<file path="config.mk">
export PLATFORM = ihp-sg13g2
export DESIGN_NAME = mem_seq_arbiter
export DESIGN_NICKNAME = d
export VERILOG_FILES = /design/src/rtl/mem_seq_arbiter.sv
export SDC_FILE = /design/constraint.sdc
export NUM_CORES = 1
export LEC_CHECK = 0
export BUFFER_PORTS_ARGS = -buffer_cell sg13g2_buf_4
export CORE_ASPECT_RATIO = 2
export CORE_MARGIN = 30
export CORE_UTILIZATION = 60
export CTS_CLUSTER_SIZE = 6
export DETAILED_ROUTE_END_ITERATION = 16
export HOLD_SLACK_MARGIN = 0.12
export PLACE_DENSITY_LB_ADDON = 0.12
export SYNTH_ARGS = -nofsm -noshare
export SYNTH_HDL_FRONTEND = slang
export SYNTH_SLANG_ARGS = --single-unit
export TNS_END_PERCENT = 10
</file>
<file path="constraint.sdc">
create_clock -name clk -period 2.1 [get_ports clk]
set_input_delay 0.21 -clock clk [delete_from_list [all_inputs] [get_ports clk]]
set_output_delay 0.21 -clock clk [all_outputs]
set_load 0.02 [all_outputs]
</file>
<file path="src/rtl/mem_seq_arbiter.sv">
// Sequencing arbiter: serializes fetch and load/store requests onto a single byte-wide
// memory port, reassembling read bytes little-endian.
module mem_seq_arbiter #(
    parameter int unsigned ADDR_W = 32
) (
    input  logic              clk,
    input  logic              rst,
    input  logic              if_req,
    input  logic [ADDR_W-1:0] if_addr,
    output logic              if_done,
    output logic [31:0]       if_inst,
    input  logic              ls_req,
    input  logic              ls_we,
    input  logic [1:0]        ls_size,
    input  logic [ADDR_W-1:0] ls_addr,
    input  logic [31:0]       ls_wdata,
    output logic              ls_done,
    output logic [31:0]       ls_rdata,
    input  logic [7:0]        mem_din,
    output logic              mem_wr,
    output logic [ADDR_W-1:0] mem_a,
    output logic [7:0]        mem_dout,
    output logic              busy
);

    typedef enum logic [1:0] {
        StIdle,
        StRd,
        StWr,
        StDone
    } state_e;

    state_e            r_state;
    state_e            w_state_next;

    logic              r_port_ls;
    logic [ADDR_W-1:0] r_base;
    logic [2:0]        r_n;
    logic [2:0]        r_k;
    logic [31:0]       r_wdata;
    logic [31:0]       r_asm;
    logic [31:0]       r_if_inst;
    logic [31:0]       r_ls_rdata;

    logic              w_grant_ls;
    logic              w_grant_if;
    logic [2:0]        w_n_ls;
    logic              w_rd_last;
    logic              w_wr_last;
    logic [31:0]       w_asm_next;
    logic [ADDR_W-1:0] w_k_ext;

    // Load/store has fixed priority over fetch.
    assign w_grant_ls = (r_state == StIdle) && ls_req;
    assign w_grant_if = (r_state == StIdle) && !ls_req && if_req;

    always_comb begin
        w_n_ls = 3'd4;
        case (ls_size)
            2'b00:   w_n_ls = 3'd1;
            2'b01:   w_n_ls = 3'd2;
            default: w_n_ls = 3'd4;
        endcase
    end

    // RD spends one extra cycle (k == n) to collect the last byte.
    assign w_rd_last = (r_k == r_n);
    assign w_wr_last = (r_k == (r_n - 3'd1));
    assign w_k_ext   = {{(ADDR_W-3){1'b0}}, r_k};

    // Data returned in cycle k belongs to the address issued in cycle k-1.
    always_comb begin
        w_asm_next = r_asm;
        if (r_state == StRd) begin
            case (r_k)
                3'd1:    w_asm_next[7:0]   = mem_din;
                3'd2:    w_asm_next[15:8]  = mem_din;
                3'd3:    w_asm_next[23:16] = mem_din;
                3'd4:    w_asm_next[31:24] = mem_din;
                default: ;
            endcase
        end
    end

    always_comb begin
        w_state_next = r_state;
        unique case (r_state)
            StIdle: begin
                if (w_grant_ls) begin
                    w_state_next = ls_we ? StWr : StRd;
                end else if (w_grant_if) begin
                    w_state_next = StRd;
                end
            end
            StRd: begin
                if (w_rd_last) begin
                    w_state_next = StDone;
                end
            end
            StWr: begin
                if (w_wr_last) begin
                    w_state_next = StDone;
                end
            end
            StDone:  w_state_next = StIdle;
            default: w_state_next = StIdle;
        endcase
    end

    always_ff @(posedge clk) begin
        if (rst) begin
            r_state    <= StIdle;
            r_port_ls  <= 1'b0;
            r_base     <= '0;
            r_n        <= 3'd0;
            r_k        <= 3'd0;
            r_wdata    <= 32'd0;
            r_asm      <= 32'd0;
            r_if_inst  <= 32'd0;
            r_ls_rdata <= 32'd0;
        end else begin
            r_state <= w_state_next;
            unique case (r_state)
                StIdle: begin
                    if (w_grant_ls || w_grant_if) begin
                        r_port_ls <= w_grant_ls;
                        r_base    <= w_grant_ls ? ls_addr : if_addr;
                        r_n       <= w_grant_ls ? w_n_ls : 3'd4;
                        r_wdata   <= w_grant_ls ? ls_wdata : 32'd0;
                        r_k       <= 3'd0;
                        r_asm     <= 32'd0;
                    end
                end
                StRd: begin
                    r_asm <= w_asm_next;
                    r_k   <= r_k + 3'd1;
                    // Publish on the way into DONE so the word is valid alongside the done pulse.
                    if (w_rd_last) begin
                        if (r_port_ls) begin
                            r_ls_rdata <= w_asm_next;
                        end else begin
                            r_if_inst <= w_asm_next;
                        end
                    end
                end
                StWr: begin
                    r_k <= r_k + 3'd1;
                end
                StDone: ;
                default: ;
            endcase
        end
    end

    always_comb begin
        if_done  = 1'b0;
        ls_done  = 1'b0;
        mem_wr   = 1'b0;
        mem_a    = '0;
        mem_dout = 8'd0;
        busy     = (r_state != StIdle);
        unique case (r_state)
            StIdle: ;
            StRd: begin
                if (!w_rd_last) begin
                    mem_a = r_base + w_k_ext;
                end
            end
            StWr: begin
                mem_wr = 1'b1;
                mem_a  = r_base + w_k_ext;
                case (r_k[1:0])
                    2'd0:    mem_dout = r_wdata[7:0];
                    2'd1:    mem_dout = r_wdata[15:8];
                    2'd2:    mem_dout = r_wdata[23:16];
                    default: mem_dout = r_wdata[31:24];
                endcase
            end
            StDone: begin
                if_done = !r_port_ls;
                ls_done = r_port_ls;
            end
            default: ;
        endcase
    end

    assign if_inst  = r_if_inst;
    assign ls_rdata = r_ls_rdata;

endmodule
</file>
==> results of run 1 <==
[worst min-delay path: stages]
cell and delay (ns):
buf_4 0.06, nand2b_1 0.07, o21ai_1 0.05, a221oi_1 0.07
[through the flow]
step / cell area [um^2] / setup TNS (ns) / utilization / instances / hold slack (ns)
6_report: 23500 / 0 / 0.855 / 1537 / 0.133
5_1_grt: 23500 / -0.0115 / 0.855 / 1537 / 0.126
4_1_cts: 23400 / 0 / 0.851 / 1528 / 0.121
3_5_place_dp: 20800 / 0 / 0.758 / 1409 / 0.309
3_3_place_gp: 20800 / 0 / 0.758 / 1409 / 0.306
2_1_floorplan: 17800 / 0 / - / 1187 / 0.292
[metal layers]
layer	vias to the layer above	global-route usage
Metal1	4489	-
Metal4	4	0.0140
Metal3	411	0.165
Metal2	4269	0.295
Metal5	-	0
[layout make-up]
class	instances	area [um^2]
timing repair buffer	394	5050
multi-input combinational	708	7140
clock buffer	49	1500
inverter	39	214
clock inverter	9	49.0
fill	920	3990
tie	169	1230
sequential	169	8280
[flip-flops by register name (all words and copies together) (netlist names)]
name       count
r_port_ls      1
r_wdata       32
r_k            3
r_state        2
r_asm         32
r_n            3
r_base        32
ls_rdata      32
if_inst       32
[power by group through the flow]
| stage | clock (uW) | sequential, uW | combinational, uW |
|---|---|---|---|
| after floorplan | 0 | 4970 | 942 |
| after global placement | 0 | 4930 | 1560 |
| after detailed placement | 0 | 4940 | 1600 |
| after CTS | 3360 | 4910 | 1690 |
| after global routing | 3500 | 4940 | 1880 |
| final | 3360 | 4920 | 1740 |
[cell usage after synthesis]
library cell,instances
nor2_1,237
dfrbpq_1,169
nor3_1,75
a22oi_1,68
nand2b_1,68
buf_1,61
o21ai_1,49
inv_1,38
a221oi_1,33
mux2_1,33
xnor2_1,32
buf_2,27
nand4_1,18
and2_1,15
nand2_1,15
nand3_1,15
nor2_2,11
a21oi_1,8
buf_8,8
mux4_1,8
buf_4,6
nor4_1,4
and3_1,3
nor2b_1,3
nor4_2,3
or3_1,3
nand2_2,2
nor3_2,2
a21o_1,1
and4_1,1
inv_2,1
tiehi,1
xor2_1,1
[repair_timing]
action	4_1_cts	5_1_grt
setup buffers	0	9
setup endpoints to repair	0	30
endpoints found under the hold margin	86	0
resized for setup	0	5
hold buffers	61	0
[worst max path at each step]
stage           start      endpoint  depth (start not counted)
3_3_place_gp   r_k[2]     mem_a[25]                          7
2_1_floorplan  r_k[2]     mem_a[24]                          8
5_1_grt        r_k[2]     mem_a[19]                          8
6_report       r_k[2]     mem_a[21]                          8
4_1_cts        r_k[2]     mem_a[31]                          8
3_5_place_dp   r_k[2]  ls_rdata[12]                          7
[logic make-up after synthesis]
group / share of synthesized area
simple gates: 0.241
mux: 0.0545
compound gates: 0.105
other cells: 0.000438
xor+xnor: 0.0289
buf+inv: 0.0710
flops: 0.499
==> flow_metrics.env, run 1 <==
export IMPL_period_minus_slack_ns=1.99
export IMPL_violations="fanout limit"
export IMPL_whs_endpoint="r_base[20]"
export IMPL_reg2reg_setup_slack_ns=0.36
export IMPL_power_density_nw_per_um2=427
export IMPL_relSlewSlack=0.812
export IMPL_overflow=0
export IMPL_fin_nets=1641
export IMPL_startpoint_type="register"
export IMPL_cp_data_arrival_time_ns=1.78
export IMPL_drt_iter0_markers=803
export IMPL_slew_violations=0
export IMPL_top_layer="Metal5"
export IMPL_slowest_stage="nor4_2"
export IMPL_htree_num_levels=5
export IMPL_finalWirelength_um=45700
export IMPL_fp_dieH_um=295
export IMPL_synth_cell_types=33
export IMPL_drc_errors=0
export IMPL_r2r_end="ls_rdata[14]"
export IMPL_clock_fmax_mhz=503
export IMPL_r2r_cells=7
export IMPL_crit_required_ns=1.89
export IMPL_synth_area_leaders="dfrbpq_1, nor2_1, a22oi_1"
export IMPL_detail_route_antenna_nets=0
export IMPL_internal_power_uw=7820
export IMPL_vias_per_cell=5.97
export IMPL_drv_fanout=1
export IMPL_crit_chain="o21ai_1 -> nor4_2 -> buf_1 -> buf_1 -> nand4_1 -> xnor2_1 -> nor2_2 -> buf_4"
export IMPL_area_growth_pct=41.4
export IMPL_finalCritPeriodShare=0.947
export IMPL_syn_inst=1019
export IMPL_coreArea_um2=27400
export IMPL_num_io_pins=219
export IMPL_peakVddDrop_mv=8.54
export IMPL_skew_ns=0.0211
export IMPL_ys_ff_latch=169
export IMPL_worst_path_buf_inv=3
export IMPL_portBuffers=218
export IMPL_hold_violations=0
export IMPL_diodes=0
export IMPL_hpwlAfterDp_um=33200
export IMPL_rows=62
export IMPL_cp_max_fo=5
export IMPL_synth_largest_area_cell="dfrbpq_1"
export IMPL_p_seq_frac=0.491
export IMPL_cts_tree="done"
export IMPL_mostFrequentLayoutCells="nor2_1, buf_4, dfrbpq_1, tiehi, buf_1"
export IMPL_dp_worst_setup_slack_ns=0.399
export IMPL_grt_pass1_wl_um=67100
export IMPL_die_w_um=178
export IMPL_drive_gt1_frac=0.200
export IMPL_clockBufferDepth=3
export IMPL_synth_avg_cell_area_um2=16.3
export IMPL_dieArea_um2=52400
export IMPL_dr_pass1_iters=4
export IMPL_clk_pin_slew_ns=0.03
export IMPL_cts_made_buffers=49
export IMPL_worstSetupPathType="reg2out"
export IMPL_crit_family="simple AND/OR/NAND/NOR gates"
export IMPL_dr_wl_metal4_um=3400
export IMPL_wl_per_cell_um=29.7
export IMPL_setup_slack_ns=0.111
export IMPL_setup_violations_final=0
export IMPL_taps=0
export IMPL_final_common_cell="nor2_1"
export IMPL_p_leak_uw=0.465
export IMPL_min_path_cells=4
export IMPL_place_gp_congestion=0.558
export IMPL_num_vias=9173
export IMPL_root_buffer="buf_8"
export IMPL_combPwrFrac=0.173
export IMPL_p_sw_uw=2190
export IMPL_swShare=0.219
export IMPL_pwr_share_clk=0.336
export IMPL_ys_seq_area_frac=0.499
export IMPL_outcome="complete, but fails checks"
export IMPL_reg2reg_from="r_k[2]"
export IMPL_grtUsageTotal=0.115
export IMPL_netlist_area_leader_share=0.499
export IMPL_antenna_found_initial=0
export IMPL_wl_metal3_um=18700
export IMPL_initial_utilization=0.604
export IMPL_grt_pass1_vias=9262
export IMPL_hold_path_startpoint="ls_addr[20]"
export IMPL_crit_path_max_incr_delay_ns=0.28
export IMPL_cap_violations=0
export IMPL_tightest_slew_ns=0.471
export IMPL_cts_sinks=169
export IMPL_worstSkewPairLatency_ns=0.38
export IMPL_crit_path_frequent_cell="buf_1"
export IMPL_power_uw=10000
export IMPL_ys_warn_count=1
export IMPL_grt_max_degree=17
export IMPL_post_synth_instance_area_um2=16600
export IMPL_wl_metal2_um=23600
export IMPL_min_path_type="in2reg"
export IMPL_worstSetupEndpointType="output pin"
Note: power is estimated with default switching activity, not from simulation.
==> run 2, diff against run 1 <==
- CORE_UTILIZATION: 60 -> 30
- SKIP_LAST_GASP: unset -> 1
==> run 2 against run 1 <==
  * Via count down 9.9%
  * The run still ends with fanout limit unresolved
  * Total power up 12%
  * Cell count down 1.2%
  * Die area up 69%
  * Clock skew down 0.014 ns
  * Final area up 1.6%
  * Utilization down 42 points
  * Non-clock buffer count down 18
  * Largest power group unchanged
  * Register-to-register slack better by 0.13 ns
==> flow_metrics.env, run 2 (synthesis results as in run 1) <==
export IMPL_period_minus_slack_ns=1.92
export IMPL_initial_utilization=0.305
export IMPL_grt_pass1_vias=8928
export IMPL_cts_made_buffers=49
export IMPL_area_growth_pct=43.7
export IMPL_place_gp_congestion=0.543
export IMPL_drt_iter0_markers=364
export IMPL_finalCritPeriodShare=0.913
export IMPL_clock_fmax_mhz=521
export IMPL_worstSetupEndpointType="output pin"
export IMPL_setup_violations_final=0
export IMPL_clockBufferDepth=3
export IMPL_grtUsageTotal=0.0675
export IMPL_cts_sinks=169
export IMPL_post_route_util=0.438
export IMPL_wl_per_cell_um=29.3
export IMPL_power_density_nw_per_um2=472
export IMPL_rsz0062_at_grt="true"
export IMPL_peakVddDrop_mv=10.0
export IMPL_hold_ws_ns=0.181
export IMPL_p_leak_uw=2.07
export IMPL_fin_nets=1623
export IMPL_dp_worst_setup_slack_ns=0.389
export IMPL_wl_metal3_um=20100
export IMPL_fp_dieH_um=393
export IMPL_metal4_usage=0.00103
export IMPL_root_buffer="buf_16"
export IMPL_power_uw=11300
export IMPL_drv_fanout=1
export IMPL_relSlewSlack=0.775
export IMPL_cp_max_fo=8
export IMPL_grt_pass1_wl_um=66100
export IMPL_cp_data_arrival_time_ns=1.71
export IMPL_cts_tree="done"
export IMPL_dieArea_um2=88800
export IMPL_fillers=3375
export IMPL_metal3_usage=0.108
export IMPL_tightest_slew_ns=0.563
export IMPL_antenna_found_initial=0
export IMPL_dr_pass1_iters=4
export IMPL_setup_slack_ns=0.182
export IMPL_grtUsagemetal2=0.167
export IMPL_worstSetupPathType="reg2out"
export IMPL_drc_errors=0
export IMPL_num_vias=8265
export IMPL_final_common_cell="nor2_1"
export IMPL_grt_max_degree=17
export IMPL_coreArea_um2=54500
export IMPL_rows=87
export IMPL_drive_gt1_frac=0.197
export IMPL_slew_violations=0
export IMPL_mostFrequentLayoutCells="nor2_1, buf_4, dfrbpq_1, tiehi, buf_1"
export IMPL_portBuffers=218
export IMPL_outcome="complete, but fails checks"
export IMPL_hpwlAfterDp_um=36400
export IMPL_clk_pin_slew_ns=0.02
export IMPL_dr_wl_metal4_um=1120
export IMPL_startpoint_type="register"
export IMPL_overflow=0
export IMPL_taps=0
export IMPL_detail_route_antenna_nets=0
export IMPL_finalWirelength_um=44500
export IMPL_worstSkewPairLatency_ns=0.30
export IMPL_skew_ns=0.00730
export IMPL_wl_metal2_um=23300
export IMPL_violations="fanout limit"
export IMPL_hold_violations=0
export IMPL_num_io_pins=219
export IMPL_grt_busiest_layer="Metal2"
export IMPL_diodes=0
export IMPL_vias_per_cell=5.44
export IMPL_htree_num_levels=5
export IMPL_cap_violations=0
export IMPL_crit_required_ns=1.89
export IMPL_min_path_type="in2reg"
export IMPL_die_w_um=226
## run 2: cell count changes in the layout (fill, tap and decap cells not counted), moves of 6 or more
cell | before | now
buf_1 | 96 | 103
buf_2 | 17 | 11
buf_16 | 16 | 49
dlygate4sd3_1 | 61 | 42
buf_8 | 34 | 0
## run 2: worst paths after layout
kind,startpoint,end,slack (ns),depth (start not counted)
worst min register to register,ls_rdata[7],ls_rdata[7],0.31,2
worst max-delay path,r_base[10],mem_a[28],0.18,7
worst max register to register,r_k[1],ls_rdata[23],0.49,6
worst min-delay path,ls_size[1],r_n[1],0.18,4
## run 2: timing repair
item                                    CTS  global route
endpoints found under the setup margin    0            16
endpoints found under the hold margin    48             0
setup buffers                             0             1
gates resized for setup                   0             3
hold buffers                             42             0
## run 2: worst max-delay path, cell delays in order (launching register included)
cell and delay (ns):
dfrbpq_1 0.20, nand4_1 0.23, nor4_2 0.32, buf_2 0.22
nand4_1 0.14, xnor2_1 0.15, nor2_2 0.06, buf_4 0.11
## run 2: routing by layer
layer	vias up	share of wire
Metal3	94	0.45
Metal4	0	0.025
Metal5	-	0
Metal1	4461	-
Metal2	3710	0.52
## run 2: power breakdown
part	switching [uW]	internal (uW)
registers	135	4780
clock network	1280	3390
logic	915	752
## run 2: final cells by class
type / instances / area (um^2) / area share
timing repair buffer: 376 / 4730 / 0.198
clock inverter: 9 / 49.0 / 0.00205
multi-input combinational: 708 / 7130 / 0.299
sequential: 169 / 8280 / 0.347
clock buffer: 49 / 2220 / 0.0932
inverter: 39 / 214 / 0.00898
tie: 169 / 1230 / 0.0514
## run 2: through the flow
step	cells	area (um^2)	setup TNS, ns
finish	1519	23800	0
global route	1519	23800	-0.133
CTS	1518	23800	0
detailed placement	1418	20900	0
global placement	1418	20900	0
floorplan	1187	17800	0
==> run 3, diff against run 2 <==
- CORE_UTILIZATION: 30 -> 45
==> run 3 against run 2 <==
  * The flow still finishes with violations (fanout limit)
  * Non-clock buffer count is 25 higher
  * Final area shrank 1.3%
  * Cell count grew 1.6%
  * Worst hold slack got worse by 0.057 ns
  * Highest routed layer unchanged
  * Combinational power hardly changed
  * Largest power group unchanged
  * Count of clock-buffer cells in the layout stayed put
  * Total power down 12%
  * Sequential cell count did not move
==> flow_metrics.env, run 3 (synthesis results as in run 1) <==
export IMPL_htree_num_levels=5
export IMPL_dr_pass1_iters=4
export IMPL_worstSkewPairLatency_ns=0.37
export IMPL_detail_route_antenna_nets=0
export IMPL_final_common_cell="nor2_1"
export IMPL_slew_violations=0
export IMPL_mostFrequentLayoutCells="nor2_1, buf_4, dfrbpq_1, tiehi, buf_1"
export IMPL_coreArea_um2=36300
export IMPL_power_density_nw_per_um2=421
export IMPL_drive_gt1_frac=0.192
export IMPL_root_buffer="buf_8"
export IMPL_hold_path_startpoint="ls_addr[7]"
export IMPL_finalCritPeriodShare=0.940
export IMPL_min_path_type="in2reg"
export IMPL_die_w_um=196
export IMPL_reg2reg_setup_slack_ns=0.48
export IMPL_final_cells=1544
export IMPL_antenna_found_initial=0
export IMPL_setup_slack_ns=0.125
export IMPL_r2r_end="ls_rdata[12]"
export IMPL_cp_data_arrival_time_ns=1.76
export IMPL_startpoint_type="register"
export IMPL_power_uw=9920
export IMPL_worstSetupPathType="reg2out"
export IMPL_diodes=0
export IMPL_whs_endpoint="r_base[7]"
export IMPL_taps=0
export IMPL_initial_utilization=0.457
export IMPL_rows=71
export IMPL_reg2reg_from="r_k[2]"
export IMPL_clk_pin_slew_ns=0.03
export IMPL_period_minus_slack_ns=1.97
export IMPL_crit_required_ns=1.89
export IMPL_setup_violations_final=0
export IMPL_cp_max_fo=8
export IMPL_skew_ns=0.00989
export IMPL_overflow=0
export IMPL_worstSetupEndpointType="output pin"
export IMPL_hold_violations=0
export IMPL_cts_sinks=169
export IMPL_num_vias=8387
export IMPL_final_area_um2=23500
export IMPL_dieArea_um2=64900
export IMPL_hpwlAfterDp_um=32400
export IMPL_cts_tree="done"
export IMPL_wl_per_cell_um=26.3
export IMPL_drv_fanout=1
export IMPL_cap_violations=0
export IMPL_cts_made_buffers=49
export IMPL_area_growth_pct=41.9
export IMPL_rsz0062_at_grt="true"
export IMPL_vias_per_cell=5.43
export IMPL_place_gp_congestion=0.559
export IMPL_finalWirelength_um=40600
export IMPL_grt_pass1_vias=8886
export IMPL_clock_fmax_mhz=506
export IMPL_r2r_cells=7
export IMPL_dp_worst_setup_slack_ns=0.292
export IMPL_clockBufferDepth=3
export IMPL_num_io_pins=219
export IMPL_relSlewSlack=0.787
export IMPL_grtUsageTotal=0.0827
export IMPL_fin_nets=1648
export IMPL_p_leak_uw=0.954
export IMPL_grt_max_degree=17
export IMPL_min_path_cells=4
export IMPL_drc_errors=0
export IMPL_violations="fanout limit"
export IMPL_fp_dieH_um=332
export IMPL_placed_area_um2=20900
export IMPL_outcome="complete, but fails checks"
export IMPL_peakVddDrop_mv=4.03
export IMPL_tightest_slew_ns=0.533
export IMPL_placedCellCount=1416
export IMPL_grt_pass1_wl_um=61400
export IMPL_hold_ws_ns=0.124
export IMPL_portBuffers=218
export IMPL_drt_iter0_markers=426
-- run 3: metrics by stage --
stage	setup TNS (ns)	utilization
2_1_floorplan	0	-
3_3_place_gp	0	0.574
3_5_place_dp	0	0.574
4_1_cts	0	0.645
5_1_grt	-0.0512	0.648
6_report	0	0.648
-- run 3: worst max-delay path: stages (launching register included) --
cell	delay (ns)
dfrbpq_1	0.26
xnor2_1	0.20
and4_1	0.27
nor2_1	0.07
nor2_2	0.20
buf_2	0.21
nor2_1	0.07
buf_4	0.09
-- run 3: timing repair --
item / 4_1_cts / 5_1_grt
setup buffers: 1 / 1
hold buffers: 62 / 6
endpoints found under the setup margin: 8 / 10
pin swaps: 1 / 1
hold endpoints to repair: 86 / 6
gates resized for setup: 0 / 2
-- run 3: power breakdown --
| part | switching [uW] | internal [uW] |
|---|---|---|
| Sequential | 137 | 4770 |
| Combinational | 898 | 771 |
| Clock | 1070 | 2270 |
| Total | 2100 | 7820 |
-- run 3: worst max-delay path by stage --
| stage | startpoint | depth (start not counted) | end |
|---|---|---|---|
| finish | r_k[2] | 7 | mem_a[19] |
| global route | r_k[2] | 7 | mem_a[19] |
| CTS | r_k[1] | 8 | mem_a[19] |
| detailed placement | r_k[2] | 7 | mem_a[19] |
| global placement | r_k[2] | 7 | mem_a[19] |
| floorplan | r_k[2] | 8 | mem_a[24] |
-- run 3: layout make-up --
class | count | area (um^2)
clock inverter | 9 | 49.0
inverter | 39 | 214
clock buffer | 49 | 1500
fill | 1888 | 12800
multi-input combinational | 708 | 7140
timing repair buffer | 401 | 5130
sequential | 169 | 8280
tie | 169 | 1230
-- run 3: layer usage --
layer | routed length (um) | global-route usage | vias up
Metal3 | 18100 | 0.130 | 133
Metal2 | 21500 | 0.207 | 3750
Metal5 | 0 | 0 | -
Metal4 | 935 | 0.00215 | 0
Metal1 | - | - | 4504
